<file path="src/rtl/hack_mux_pkg.sv">
// hack_mux_pkg: definitions shared by the 8-way arbitrating multiplexer
// (mux8way_arbiter), its bus interface and its priority encoder.
//   NUM_CH  number of source channels
//   SEL_W   width of a channel index
//   WORD_W  Hack word width
//   sel_t   channel index type
//   state_t output register occupancy (EMPTY / FULL)
package hack_mux_pkg;

    localparam int NUM_CH = 8;
    localparam int SEL_W  = 3;
    localparam int WORD_W = 16;

    typedef logic [SEL_W-1:0] sel_t;

    typedef enum logic {
        ST_EMPTY = 1'b0,
        ST_FULL  = 1'b1
    } state_t;

endpackage

</file>
<file path="src/rtl/mux8way_arbiter_if.sv">
// mux8way_arbiter_if: bundles the eight source handshakes and the single
// registered sink handshake of mux8way_arbiter.
//   in_valid  [NUM_CH]        channel i presents a word
//   in_data   [NUM_CH*WIDTH]  channel i word at [i*WIDTH +: WIDTH]
//   in_ready  [NUM_CH]        one-hot or zero, channel i word consumed
//   out_valid                 output register holds a word
//   out_data  [WIDTH]         registered winning word
//   out_sel   [SEL_W]         index of the channel that supplied out_data
//   out_ready                 sink accepts out_data this cycle
// Modports: master = sources and sink side, slave = arbiter side.
interface mux8way_arbiter_if
    import hack_mux_pkg::*;
#(
    parameter int WIDTH = WORD_W
);

    logic [NUM_CH-1:0]       in_valid;
    logic [NUM_CH*WIDTH-1:0] in_data;
    logic [NUM_CH-1:0]       in_ready;
    logic                    out_valid;
    logic [WIDTH-1:0]        out_data;
    sel_t                    out_sel;
    logic                    out_ready;

    modport master (
        output in_valid,
        output in_data,
        output out_ready,
        input  in_ready,
        input  out_valid,
        input  out_data,
        input  out_sel
    );

    modport slave (
        input  in_valid,
        input  in_data,
        input  out_ready,
        output in_ready,
        output out_valid,
        output out_data,
        output out_sel
    );

endinterface

</file>
<file path="src/rtl/rr_pick8.sv">
// rr_pick8: combinational rotating-priority encoder over eight requests.
// The search starts at index 'start' and walks upward with wrap-around;
// the first asserted request wins. With start tied to 0 it degenerates
// into a plain fixed-priority encoder (bit 0 highest).
//   req     in   8  request vector
//   start   in   3  first index examined
//   found   out  1  at least one request asserted
//   winner  out  3  index of the chosen request (0 when found is low)
module rr_pick8
    import hack_mux_pkg::*;
(
    input  logic [NUM_CH-1:0] req,
    input  sel_t              start,
    output logic              found,
    output sel_t              winner
);

    sel_t idx;

    // Walk the eight positions from 'start'; the 3-bit index wraps naturally.
    always_comb begin
        found  = 1'b0;
        winner = '0;
        idx    = '0;
        for (int i = 0; i < NUM_CH; i++) begin
            idx = start + sel_t'(i);
            if (!found && req[idx]) begin
                found  = 1'b1;
                winner = idx;
            end
        end
    end

endmodule

</file>
<file path="src/rtl/mux8way_arbiter.sv">
// mux8way_arbiter: eight-to-one arbitrating multiplexer for Hack word
// streams. One source is granted per cycle, its word is registered, and the
// winning channel index is presented on out_sel so a downstream 8-way demux
// can route a reply back to the originator.
//   clk    in  system clock, rising edge
//   rst_n  in  asynchronous active-low reset
//   bus    mux8way_arbiter_if.slave (source and sink handshakes)
// Build option MUX8WAY_RR_EN: when defined, the grant uses rotating priority
// starting just after the last granted channel; when undefined, channel 0 has
// fixed highest priority and no last-grant state exists.
module mux8way_arbiter
    import hack_mux_pkg::*;
#(
    parameter int WIDTH = WORD_W
)(
    input  logic                    clk,
    input  logic                    rst_n,
    mux8way_arbiter_if.slave        bus
);

    state_t            state_q;
    state_t            state_d;
    logic [WIDTH-1:0]  data_q;
    sel_t              sel_q;
    logic              load_en;
    logic              grant;
    logic              found;
    sel_t              winner;
    sel_t              start;
    logic [NUM_CH-1:0] in_ready_c;

`ifdef MUX8WAY_RR_EN
    sel_t              last_sel_q;

    // Search begins one past the previous winner; resets to 7 so channel 0 leads.
    assign start = last_sel_q + sel_t'(1);

    always_ff @(posedge clk or negedge rst_n) begin
        if (!rst_n) begin
            last_sel_q <= sel_t'(NUM_CH - 1);
        end else if (grant) begin
            last_sel_q <= winner;
        end
    end
`else
    assign start = '0;
`endif

    rr_pick8 u_pick (
        .req    (bus.in_valid),
        .start  (start),
        .found  (found),
        .winner (winner)
    );

    // Grant and next-state logic. rst_n gates the grant so in_ready stays
    // low for the whole reset, not just after the register has cleared.
    always_comb begin
        load_en    = (state_q == ST_EMPTY) || bus.out_ready;
        grant      = rst_n && load_en && found;
        in_ready_c = '0;
        state_d    = state_q;
        if (grant) begin
            in_ready_c[winner] = 1'b1;
        end
        unique case (state_q)
            ST_EMPTY: state_d = grant ? ST_FULL : ST_EMPTY;
            ST_FULL: begin
                if (bus.out_ready) begin
                    state_d = grant ? ST_FULL : ST_EMPTY;
                end
            end
            default: state_d = ST_EMPTY;
        endcase
    end

    // Output register; data and index only change on a grant, so they hold
    // through stalls and through an empty cycle.
    always_ff @(posedge clk or negedge rst_n) begin
        if (!rst_n) begin
            state_q <= ST_EMPTY;
            data_q  <= '0;
            sel_q   <= '0;
        end else begin
            state_q <= state_d;
            if (grant) begin
                data_q <= bus.in_data[winner*WIDTH +: WIDTH];
                sel_q  <= winner;
            end
        end
    end

    assign bus.in_ready  = in_ready_c;
    assign bus.out_valid = (state_q == ST_FULL);
    assign bus.out_data  = data_q;
    assign bus.out_sel   = sel_q;

endmodule

</file>
<file path="src/flat_wrapper.sv">
// flat-port wrapper written by rule: the top's interface ports become plain ports
module mux8way_arbiter_flat import hack_mux_pkg::*;
#(
    parameter int WIDTH = WORD_W
)
  (clk, rst_n, bus_in_valid, bus_in_data, bus_out_ready, bus_in_ready, bus_out_valid, bus_out_data, bus_out_sel);
  mux8way_arbiter_if #(.WIDTH(WIDTH)) bus_i ();
  input  logic clk;
  input  logic rst_n;
  input wire logic [$bits(bus_i.in_valid)-1:0] bus_in_valid;
  input wire logic [$bits(bus_i.in_data)-1:0] bus_in_data;
  input wire logic [$bits(bus_i.out_ready)-1:0] bus_out_ready;
  output wire logic [$bits(bus_i.in_ready)-1:0] bus_in_ready;
  output wire logic [$bits(bus_i.out_valid)-1:0] bus_out_valid;
  output wire logic [$bits(bus_i.out_data)-1:0] bus_out_data;
  output wire logic [$bits(bus_i.out_sel)-1:0] bus_out_sel;
  assign bus_i.in_valid = bus_in_valid;
  assign bus_i.in_data = bus_in_data;
  assign bus_i.out_ready = bus_out_ready;
  assign bus_in_ready = bus_i.in_ready;
  assign bus_out_valid = bus_i.out_valid;
  assign bus_out_data = bus_i.out_data;
  assign bus_out_sel = bus_i.out_sel;
  mux8way_arbiter #(.WIDTH(WIDTH)) u_core (.clk(clk), .rst_n(rst_n), .bus(bus_i));
endmodule
</file>
<file path="config.mk">
export PLATFORM = ihp-sg13g2
export DESIGN_NAME = mux8way_arbiter_flat
export DESIGN_NICKNAME = d
export VERILOG_FILES = /design/src/rtl/hack_mux_pkg.sv /design/src/rtl/mux8way_arbiter_if.sv /design/src/rtl/rr_pick8.sv /design/src/rtl/mux8way_arbiter.sv /design/src/flat_wrapper.sv
export SDC_FILE = /design/constraint.sdc
export NUM_CORES = 1
export LEC_CHECK = 0
export BUFFER_PORTS_ARGS = -buffer_cell sg13g2_buf_4
export CAP_MARGIN = 25
export CORE_UTILIZATION = 39
export CTS_CLUSTER_DIAMETER = 40
export DETAILED_ROUTE_END_ITERATION = 16
export PLACE_DENSITY = 0.79
export SLEW_MARGIN = 20
export SYNTH_ARGS = -nofsm -noshare
export SYNTH_HDL_FRONTEND = slang
export SYNTH_SLANG_ARGS = --single-unit
</file>
<file path="constraint.sdc">
create_clock -name clk -period 1.4 [get_ports clk]
set_clock_uncertainty 0.15 [all_clocks]
set_input_delay 0.21 -clock clk [delete_from_list [all_inputs] [get_ports clk]]
set_output_delay 0.21 -clock clk [all_outputs]
set_load 0.1 [all_outputs]
</file>
==> results of run 1 <==
## placed cells by master (no fill, tap or decap)
| master | instances |
|---|---|
| buf_4 | 167 |
| mux2_1 | 64 |
| buf_1 | 48 |
| a22oi_1 | 32 |
| nand2_1 | 20 |
| dfrbpq_1 | 19 |
| buf_8 | 18 |
| nand3_1 | 17 |
| buf_2 | 10 |
| nor2_2 | 7 |
| nor2_1 | 6 |
| buf_16 | 6 |
| inv_1 | 5 |
| nor3_2 | 5 |
| or2_1 | 5 |
| o21ai_1 | 4 |
| nand2b_1 | 2 |
| nor4_2 | 2 |
| nor2b_1 | 2 |
| nand2b_2 | 1 |
| nand2_2 | 1 |
| or4_1 | 1 |
| inv_2 | 1 |
| a221oi_1 | 1 |
| a21oi_2 | 1 |
| nand4_1 | 1 |
| a21oi_1 | 1 |
| and2_1 | 1 |
| nor3_1 | 1 |
| nor2b_2 | 1 |
| dfrbpq_2 | 1 |
## registers in the layout, summed over array words and instances (netlist names)
name,cells
u_core.bus.out_data,16
u_core.bus.out_valid,1
u_core.bus.out_sel,3
## power by group through the flow
stage | registers, µW | clock network, µW | logic [µW]
5_1_grt | 928 | 323 | 1100
2_1_floorplan | 1240 | 0 | 265
6_report | 922 | 296 | 1050
3_3_place_gp | 926 | 0 | 989
4_1_cts | 921 | 297 | 1010
3_5_place_dp | 929 | 0 | 1010
## routing by layer
| layer | vias up | share of wire | GRT usage |
|---|---|---|---|
| Metal2 | 1148 | 0.58 | 0.276 |
| Metal1 | 1292 | - | - |
| Metal3 | 73 | 0.38 | 0.151 |
| Metal4 | 0 | 0.036 | 0 |
| Metal5 | - | 0 | 0 |
## path summary, 6_finish.rpt
check | endpoint | slack [ns] | depth (start not counted)
max in group asynchronous | u_core.bus.out_data[6]$_DFFE_PN0P_ | 0.46 | 3
setup / recovery | bus_in_ready[5] | -0.04 | 7
hold / removal | u_core.bus.out_sel[0]$_DFFE_PN0P_ | 0.06 | 1
hold reg to reg | u_core.bus.out_sel[2]$_DFFE_PN0P_ | 0.15 | 2
setup reg to reg | u_core.bus.out_data[9]$_DFFE_PN0P_ | 0.21 | 6
min in group clk | u_core.bus.out_valid$_DFF_PN0_ | 0.11 | 3
## final cells by class
class | count | area, µm²
Fill cell | 341 | 1670
Timing Repair Buffer | 241 | 3470
Sequential cell | 20 | 982
Clock buffer | 8 | 94.3
Multi-Input combinational cell | 176 | 2290
Inverter | 6 | 34.5
## worst max-delay path, delay by kind of cell
family,cells,cell delay [ns]
buffers and inverters,4,0.38
and+or+nand+nor,3,0.48
## stage by stage
stage	cells	setup TNS, ns	total power, µW	hold slack, ns
floorplan	217	-1.22	1510	0.157
global placement	423	-1.72	1920	0.124
detailed placement	425	-3.18	1940	0.133
CTS	432	-0.00480	2230	0.0603
global route	451	-0.277	2350	0.0544
finish	451	-0.0602	2270	0.0643
## repair_timing
action,in CTS,in global routing
gates resized for setup,7,25
setup endpoints to repair,6,21
setup buffers,0,19
pin swaps,0,16
## kinds of logic (layout without fill, tap and decap cells)
kind of cell,Yosys count,count (layout),share of synthesized area
buffers and inverters,21,255,0.0845
and+or+nand+nor,73,73,0.179
AOI/OAI and AO/OA,39,39,0.121
DFF,20,20,0.282
muxes,64,64,0.334
## cell usage after synthesis
master     n
o21ai_1    4
buf_4      2
and2_1     1
nor3_1     6
a22oi_1   32
or2_1      5
buf_16     1
nand3_1   17
or4_1      1
a21oi_2    1
nor2_1    11
nor2_2     2
buf_2      1
nand4_1    1
nor4_1     2
nand2_1   21
inv_1      6
a21oi_1    1
mux2_1    64
nor2b_1    2
a221oi_1   1
buf_1      5
dfrbpq_1  20
buf_8      6
nand2b_1   3
nor2b_2    1
==> results_dict.tcl, run 1 <==
set metrics [dict create \
    status "complete, but fails checks" \
    violations "negative setup slack" \
    coreArea_um2 8530 \
    yosysTopAreaCell "mux2_1" \
    max_freq_mhz 695 \
    p_sw_uw 735 \
    final_util 0.805 \
    irDropWorstVdd_mv 9.77 \
    synth_nets 356 \
    hp-class "primary input to async pin" \
    die_w_um 129 \
    place_ws_ns -0.214 \
    wire_per_inst_um 30.5 \
    p_sw_frac 0.323 \
    worstSetupPathType "primary input to primary output" \
    metal3_length_um 5280 \
    grt_pass1_vias 2557 \
    placed_area_um2 6360 \
    ys_ff_latch 20 \
    synth.cell_area_um2 3480 \
    clockPowerShare 0.130 \
    nWellTaps 0 \
    cts-root-buf "buf_4" \
    area_growth_pct 97.3 \
    slew_violations 0 \
    drtIter0Drc 251 \
    end_kind "primary output" \
    drive_above_1_share 0.490 \
    tightest_slew_ns 0.311 \
    wl_metal4_um 494 \
    r2r_start "u_core.bus.out_valid$_DFF_PN0_" \
    fin_area_um2 6870 \
    fin_crit_ns 1.44 \
    clkSlewWorstSetupHoldPaths_ns 0.05 \
    startpoint "bus_in_valid[2]" \
    ys_top_cells_by_area "mux2_1 33%, dfrbpq_1 28%, a22oi_1 10%" \
    drv_cap 0 \
    place_hpwl_um 11700 \
    slew_headroom 0.876 \
    ys_seq_area_frac 0.282 \
    grt_max_degree 9 \
    p_comb_frac 0.464 \
    start_util 0.408 \
    vias 2513 \
    worstPathArrival_ns 1.08 \
    drcViolationCount 0 \
    antenna_left 0 \
    port-buffer-count 166 \
    antennaDiodeCount 0 \
    worstPathMaxFanout 3 \
    routed_wl_um 13700 \
    rsz0062_at_grt "yes" \
    syn_area_per_cell_um2 16.0 \
    required_ns 1.04 \
    crit_path_frequent_cell "buf_2" \
    setup_ws_ns -0.0385 \
    clkLatencyLatePin_ns 0.19 \
    antenna_found_initial 0 \
    finalSetupViolCount 2 \
    rows 24 \
    cts_tree "built" \
    cts_buffers 5 \
    cts_max_path_buffers 2 \
    worstSetupStartpointType "primary input" \
    htreeDepth 2 \
    synthCells 217 \
    seqPwrFrac 0.406 \
    ios 167 \
    overflow 0 \
    cts.sinks 20 \
    cpPeakStageDelay_ns 0.24 \
    ctsHoldBuffers 0 \
    crit_slowest_cell "or4_1" \
    synth.distinct_cells 26 \
    grt_pass1_wl_um 18600 \
    dieArea_um2 16800 \
    drv_fanout 0 \
    p_int_uw 1540 \
    track_usage 0.103 \
    drt_pass1_iterations 4 \
    yosys_warnings 1 \
    leakage_uw 0.190 \
    metal2Wirelength_um 7960 \
    power_density_nw_per_um2 331 \
    globalplace.congestion 0.590 \
    post-route-period-util 1.03 \
    final_net_count 589 \
    crit_chain "buf_4 -> or4_1 -> buf_2 -> buf_2 -> or2_1 -> nor2_2 -> buf_8" \
    dieHeight_um 129 \
    finalHoldViolations 0 \
    synth.top_cell.area_share 0.334 \
    via_per_inst 5.57 \
]
No activity file was read; power rests on OpenSTA's default activity.
==> inputs of run 2 (changes only) <==
--- a/config.mk
+++ b/config.mk
@@ -7,10 +7,12 @@
 export LEC_CHECK = 0
 export BUFFER_PORTS_ARGS = -buffer_cell sg13g2_buf_4
 export CAP_MARGIN = 25
-export CORE_UTILIZATION = 39
+export CELL_PAD_IN_SITES_DETAIL_PLACEMENT = 1
+export CELL_PAD_IN_SITES_GLOBAL_PLACEMENT = 1
+export CORE_UTILIZATION = 28
 export CTS_CLUSTER_DIAMETER = 40
 export DETAILED_ROUTE_END_ITERATION = 16
-export PLACE_DENSITY = 0.79
+export PLACE_DENSITY_LB_ADDON = 0.1
 export SLEW_MARGIN = 20
 export SYNTH_ARGS = -nofsm -noshare
 export SYNTH_HDL_FRONTEND = slang
==> results_dict.tcl, run 2 (synthesized netlist as in run 1, its figures left out) <==
set metrics [dict create \
    drv_cap 0 \
    routed_wl_um 13200 \
    cts.sinks 20 \
    grt_max_degree 9 \
    drt_pass1_iterations 4 \
    overflow 0 \
    rows 29 \
    drv_fanout 0 \
    required_ns 1.04 \
    nWellTaps 0 \
    cts-root-buf "buf_4" \
    drcViolationCount 0 \
    antenna_left 0 \
    irDropWorstVdd_mv 7.77 \
    slew_headroom 0.877 \
    ctsHoldBuffers 0 \
    wire_per_inst_um 29.9 \
    rr_endpoint "u_core.bus.out_data[9]$_DFFE_PN0P_" \
    worstPathArrival_ns 1.03 \
    crit_chain "buf_16 -> buf_2 -> nor2_2 -> buf_1 -> nand3_1 -> buf_2 -> nor3_2 -> buf_8" \
    final_util 0.560 \
    max_freq_mhz 719 \
    worstSetupStartpointType "primary input" \
    coreArea_um2 12200 \
    port-buffer-count 166 \
    worstSetupPathType "primary input to primary output" \
    end_kind "primary output" \
    largest_reg_flops 16 \
    ios 167 \
    start_util 0.286 \
    crit_slowest_cell "buf_8" \
    area_growth_pct 95.7 \
    dp_cells 424 \
    grt_pass1_vias 2719 \
    post-route-period-util 0.993 \
    worstPathMaxFanout 5 \
    rsz0062_at_grt "yes" \
    finalHoldViolations 0 \
    status "complete, no violations" \
    r2r_start "u_core.bus.out_valid$_DFF_PN0_" \
    fin_area_um2 6810 \
    cts_buffers 5 \
    drive_above_1_share 0.499 \
    power_density_nw_per_um2 333 \
    seqCellArea_um2 982 \
    nFillCells 815 \
    grt_pass1_wl_um 19100 \
    placed_area_um2 6410 \
    finalSetupViolCount 0 \
    dieHeight_um 146 \
    htreeDepth 2 \
    final_net_count 579 \
    drtIter0Drc 112 \
    crit_path_frequent_cell "buf_2" \
    reg2reg_depth 8 \
    via_per_inst 5.27 \
    reg2reg_slack_ns 0.15 \
    track_usage 0.0802 \
    multi_input_area_um2 2290 \
    cts_tree "built" \
    globalplace.congestion 0.557 \
    vias 2323 \
    metal2Wirelength_um 7300 \
    die_w_um 146 \
    layout_common_cells "168 x buf_4, 64 x mux2_1, 39 x buf_1, 32 x a22oi_1, 21 x buf_8" \
    worstHoldStart "bus_out_ready" \
    clkSlewWorstSetupHoldPaths_ns 0.04 \
    whs_endpoint "u_core.bus.out_valid$_DFF_PN0_" \
    antennaDiodeCount 0 \
    metal3_length_um 5890 \
    tightest_slew_ns 0.308 \
    antenna_found_initial 0 \
    layout_commonest_cell "buf_4" \
    place_hpwl_um 11700 \
    wl_metal4_um 0 \
    dieArea_um2 21500 \
    cts_max_path_buffers 2 \
    clkLatencyLatePin_ns 0.19 \
    holdPathStages 3 \
    fin_crit_ns 1.39 \
    cpPeakStageDelay_ns 0.13 \
    slew_violations 0 \
    fin_cells 441 \
    hp-class "primary input to flip-flop" \
    leakage_uw 0.368 \
]
## run 2: changes by cell type in the layout (fill, tap and decap cells not counted), sizes merged
cell	previous run	this run
buf	249	239
## run 2: how the worst max path moves through the flow
stage,start,to,slack [ns],cells past startpoint
finish,bus_in_valid[0],bus_in_ready[6],0.01,8
global route,bus_in_valid[0],bus_in_ready[6],-0.08,8
CTS,bus_in_valid[3],u_core.bus.out_data[11]$_DFFE_PN0P_,-0.02,10
detailed placement,bus_in_valid[3],u_core.bus.out_data[11]$_DFFE_PN0P_,-0.25,9
global placement,bus_in_valid[3],u_core.bus.out_data[11]$_DFFE_PN0P_,-0.24,9
floorplan,u_core.bus.out_valid$_DFF_PN0_,bus_in_ready[2],-0.21,4
## run 2: per-stage QoR
| stage | hold slack [ns] | setup WS, ns | TNS, ns | total power (µW) |
|---|---|---|---|---|
| after global routing | 0.100 | -0.0772 | -0.638 | 2350 |
| after global placement | 0.126 | -0.236 | -2.86 | 1940 |
| after CTS | 0.118 | -0.0172 | -0.0176 | 2250 |
| after floorplan | 0.157 | -0.212 | -1.22 | 1510 |
| final | 0.102 | 0.00982 | 0 | 2260 |
| after detailed placement | 0.132 | -0.248 | -3.48 | 1950 |
## run 2: layout make-up
cell class,instances,area share
Multi-Input combinational cell,176,0.337
Clock buffer,8,0.0139
Timing Repair Buffer,231,0.500
Inverter,6,0.00560
Sequential cell,20,0.144
## run 2: worst max-delay path, delay by kind of cell
kind / cells / cell delay [ns]
AND/OR/NAND/NOR: 3 / 0.31
buffers and inverters: 5 / 0.51
## run 2: per-layer routing
layer | GRT usage | part of all wire
Metal5 | 0 | 0
Metal4 | 0 | 0
Metal3 | 0.135 | 0.45
Metal2 | 0.192 | 0.55
## run 2: what timing repair did
item	CTS	global route
gates resized for setup	9	21
pin swaps	4	25
setup buffers	3	6
hold endpoints to repair	0	0
setup endpoints to repair	18	22
## run 2: where the power goes
part           switching, µW  internal [µW]
clock                    143            156
sequential              33.5            885
combinational            555            491
total                    732           1530
==> inputs of run 3 (changes only) <==
--- a/config.mk
+++ b/config.mk
@@ -9,7 +9,7 @@
 export CAP_MARGIN = 25
 export CELL_PAD_IN_SITES_DETAIL_PLACEMENT = 1
 export CELL_PAD_IN_SITES_GLOBAL_PLACEMENT = 1
-export CORE_UTILIZATION = 28
+export CORE_UTILIZATION = 31
 export CTS_CLUSTER_DIAMETER = 40
 export DETAILED_ROUTE_END_ITERATION = 16
 export PLACE_DENSITY_LB_ADDON = 0.1
==> constraint.sdc (replaced) <==
create_clock -name clk -period 1.3 [get_ports clk]
set_clock_uncertainty 0.15 [all_clocks]
set_input_delay 0.195 -clock clk [delete_from_list [all_inputs] [get_ports clk]]
set_output_delay 0.195 -clock clk [all_outputs]
set_load 0.1 [all_outputs]
==> results_dict.tcl, run 3 (synthesized netlist as in run 1, its figures left out) <==
set metrics [dict create \
    clkLatencyLatePin_ns 0.19 \
    drcViolationCount 0 \
    placed_area_um2 6380 \
    fin_crit_ns 1.41 \
    place_hpwl_um 12300 \
    p_comb_frac 0.470 \
    worstPathMaxFanout 7 \
    cpPeakStageDelay_ns 0.23 \
    rows 27 \
    routed_wl_um 15200 \
    drt_pass1_iterations 4 \
    p_sw_uw 817 \
    rsz0062_at_grt "yes" \
    cts_tree "built" \
    dieArea_um2 19900 \
    tightest_slew_ns 0.270 \
    worstSetupPathType "primary input to flip-flop" \
    drive_above_1_share 0.511 \
    rr_endpoint "u_core.bus.out_data[7]$_DFFE_PN0P_" \
    setup.worst_path.end "u_core.bus.out_data[7]$_DFFE_PN0P_" \
    crit_family "simple AND/OR/NAND/NOR gates" \
    seqPwrFrac 0.397 \
    nFillCells 701 \
    worstPathArrival_ns 1.33 \
    setup_ws_ns -0.112 \
    slew_headroom 0.892 \
    wire_per_inst_um 33.4 \
    max_freq_mhz 708 \
    irDropWorstVdd_mv 4.14 \
    start_util 0.323 \
    drv_cap 0 \
    via_per_inst 5.66 \
    crit_slowest_cell "or4_1" \
    antennaDiodeCount 0 \
    grt_use_metal2 0.264 \
    p_sw_frac 0.327 \
    largest_reg_flops 16 \
    final_util 0.656 \
    ios 167 \
    drv_fanout 0 \
    setup-tns-final_ns -1.05 \
    htreeDepth 2 \
    clkSlewWorstSetupHoldPaths_ns 0.05 \
    grtUsagemetal3 0.143 \
    total_power_uw 2500 \
    ctsHoldBuffers 0 \
    clockPowerShare 0.133 \
    coreArea_um2 10800 \
    drtIter0Drc 143 \
    metal4_usage 0 \
    cts.sinks 20 \
    place_ws_ns -0.288 \
    antenna_left 0 \
    startpoint "bus_in_valid[0]" \
    post-route-period-util 1.09 \
    vias 2571 \
    crit_chain "buf_16 -> or4_1 -> nor3_2 -> or2_1 -> buf_8 -> buf_2 -> mux2_1 -> a22oi_1 -> nand3_1" \
    nWellTaps 0 \
    finalSetupViolCount 19 \
    globalplace.congestion 0.562 \
    area_growth_pct 103 \
    reg2reg_slack_ns 0.02 \
    required_ns 1.22 \
    dieHeight_um 141 \
    hp-class "primary input to async pin" \
    grt.busiest_layer "Metal2" \
    track_usage 0.0981 \
    power_density_nw_per_um2 353 \
    status "complete, but fails checks" \
    worstSetupStartpointType "primary input" \
    slew_violations 0 \
    port-buffer-count 166 \
    violations "negative setup slack" \
    r2r_start "u_core.bus.out_valid$_DFF_PN0_" \
    cts_max_path_buffers 2 \
    p_int_uw 1680 \
    die_w_um 141 \
    finalHoldViolations 0 \
    layout_common_cells "165 x buf_4, 64 x mux2_1, 40 x buf_1, 32 x a22oi_1, 25 x buf_8" \
    grt_pass1_wl_um 21400 \
    grt_max_degree 9 \
    layout_commonest_cell "buf_4" \
    overflow 0 \
    reg2reg_depth 8 \
    leakage_uw 0.264 \
    grt_pass1_vias 2775 \
    cts-root-buf "buf_4" \
    crit_buf_inv 3 \
    cts_buffers 5 \
    fin_area_um2 7070 \
    cp.depth 9 \
    antenna_found_initial 0 \
    final_net_count 592 \
    end_kind "flip-flop" \
]
==> run 3: changes by cell type in the layout (fill, tap and decap cells not counted), moves of 3 or more <==
cell / before / now
buf_8: 21 / 25
buf_4: 168 / 165
buf_2: 6 / 14
buf_16: 5 / 8
==> run 3: worst min path at each step <==
| stage | start | to | slack [ns] | cells after the start |
|---|---|---|---|---|
| CTS | rst_n | u_core.bus.out_sel[2]$_DFFE_PN0P_ | 0.04 | 1 |
| detailed placement | u_core.bus.out_sel[0]$_DFFE_PN0P_ | u_core.bus.out_sel[0]$_DFFE_PN0P_ | 0.14 | 2 |
| global route | rst_n | u_core.bus.out_sel[2]$_DFFE_PN0P_ | 0.04 | 1 |
| finish | rst_n | u_core.bus.out_sel[2]$_DFFE_PN0P_ | 0.05 | 1 |
| global placement | u_core.bus.out_sel[2]$_DFFE_PN0P_ | u_core.bus.out_sel[2]$_DFFE_PN0P_ | 0.13 | 2 |
| floorplan | rst_n | u_core.bus.out_data[0]$_DFFE_PN0P_ | 0.14 | 0 |
==> run 3: worst reg2reg max path, delay by kind of cell (launching register included) <==
kind | cells | stage delay, ns
AOI/OAI and AO/OA | 1 | 0.12
DFF | 1 | 0.20
buffers and inverters | 3 | 0.30
and+or+nand+nor | 4 | 0.41
==> run 3: per-stage QoR <==
step,hold WS [ns],cells
after global placement,0.127,427
after global routing,0.0359,454
final,0.0457,454
after floorplan,0.142,217
after CTS,0.0400,449
after detailed placement,0.144,427
==> run 3: cell type report <==
type                    count  area [µm²]  area share
repair buffers            244        3670       0.519
multi-input cells         176        2290       0.324
flip-flops and latches     20         982       0.139
clock buffers               8        94.3      0.0133
inverters                   6        32.7     0.00462
==> run 3: routing by layer <==
layer | up-vias | wire, µm
Metal1 | 1301 | -
Metal2 | 1229 | 8900
Metal3 | 41 | 5990
Metal4 | 0 | 286
Metal5 | - | 0
==> run 3: repair_timing <==
item / CTS / global route
pin swaps: 31 / 22
gates resized for setup: 32 / 20
setup buffers: 15 / 6
endpoints found under the setup margin: 26 / 27
==> run 3: power groups by stage <==
stage          combinational (µW)  clock (µW)  sequential, µW
5_1_grt                      1230         365             997
2_1_floorplan                 285           0            1340
3_5_place_dp                 1090           0            1000
3_3_place_gp                 1070           0             998
4_1_cts                      1140         340             989
6_report                     1170         332             991
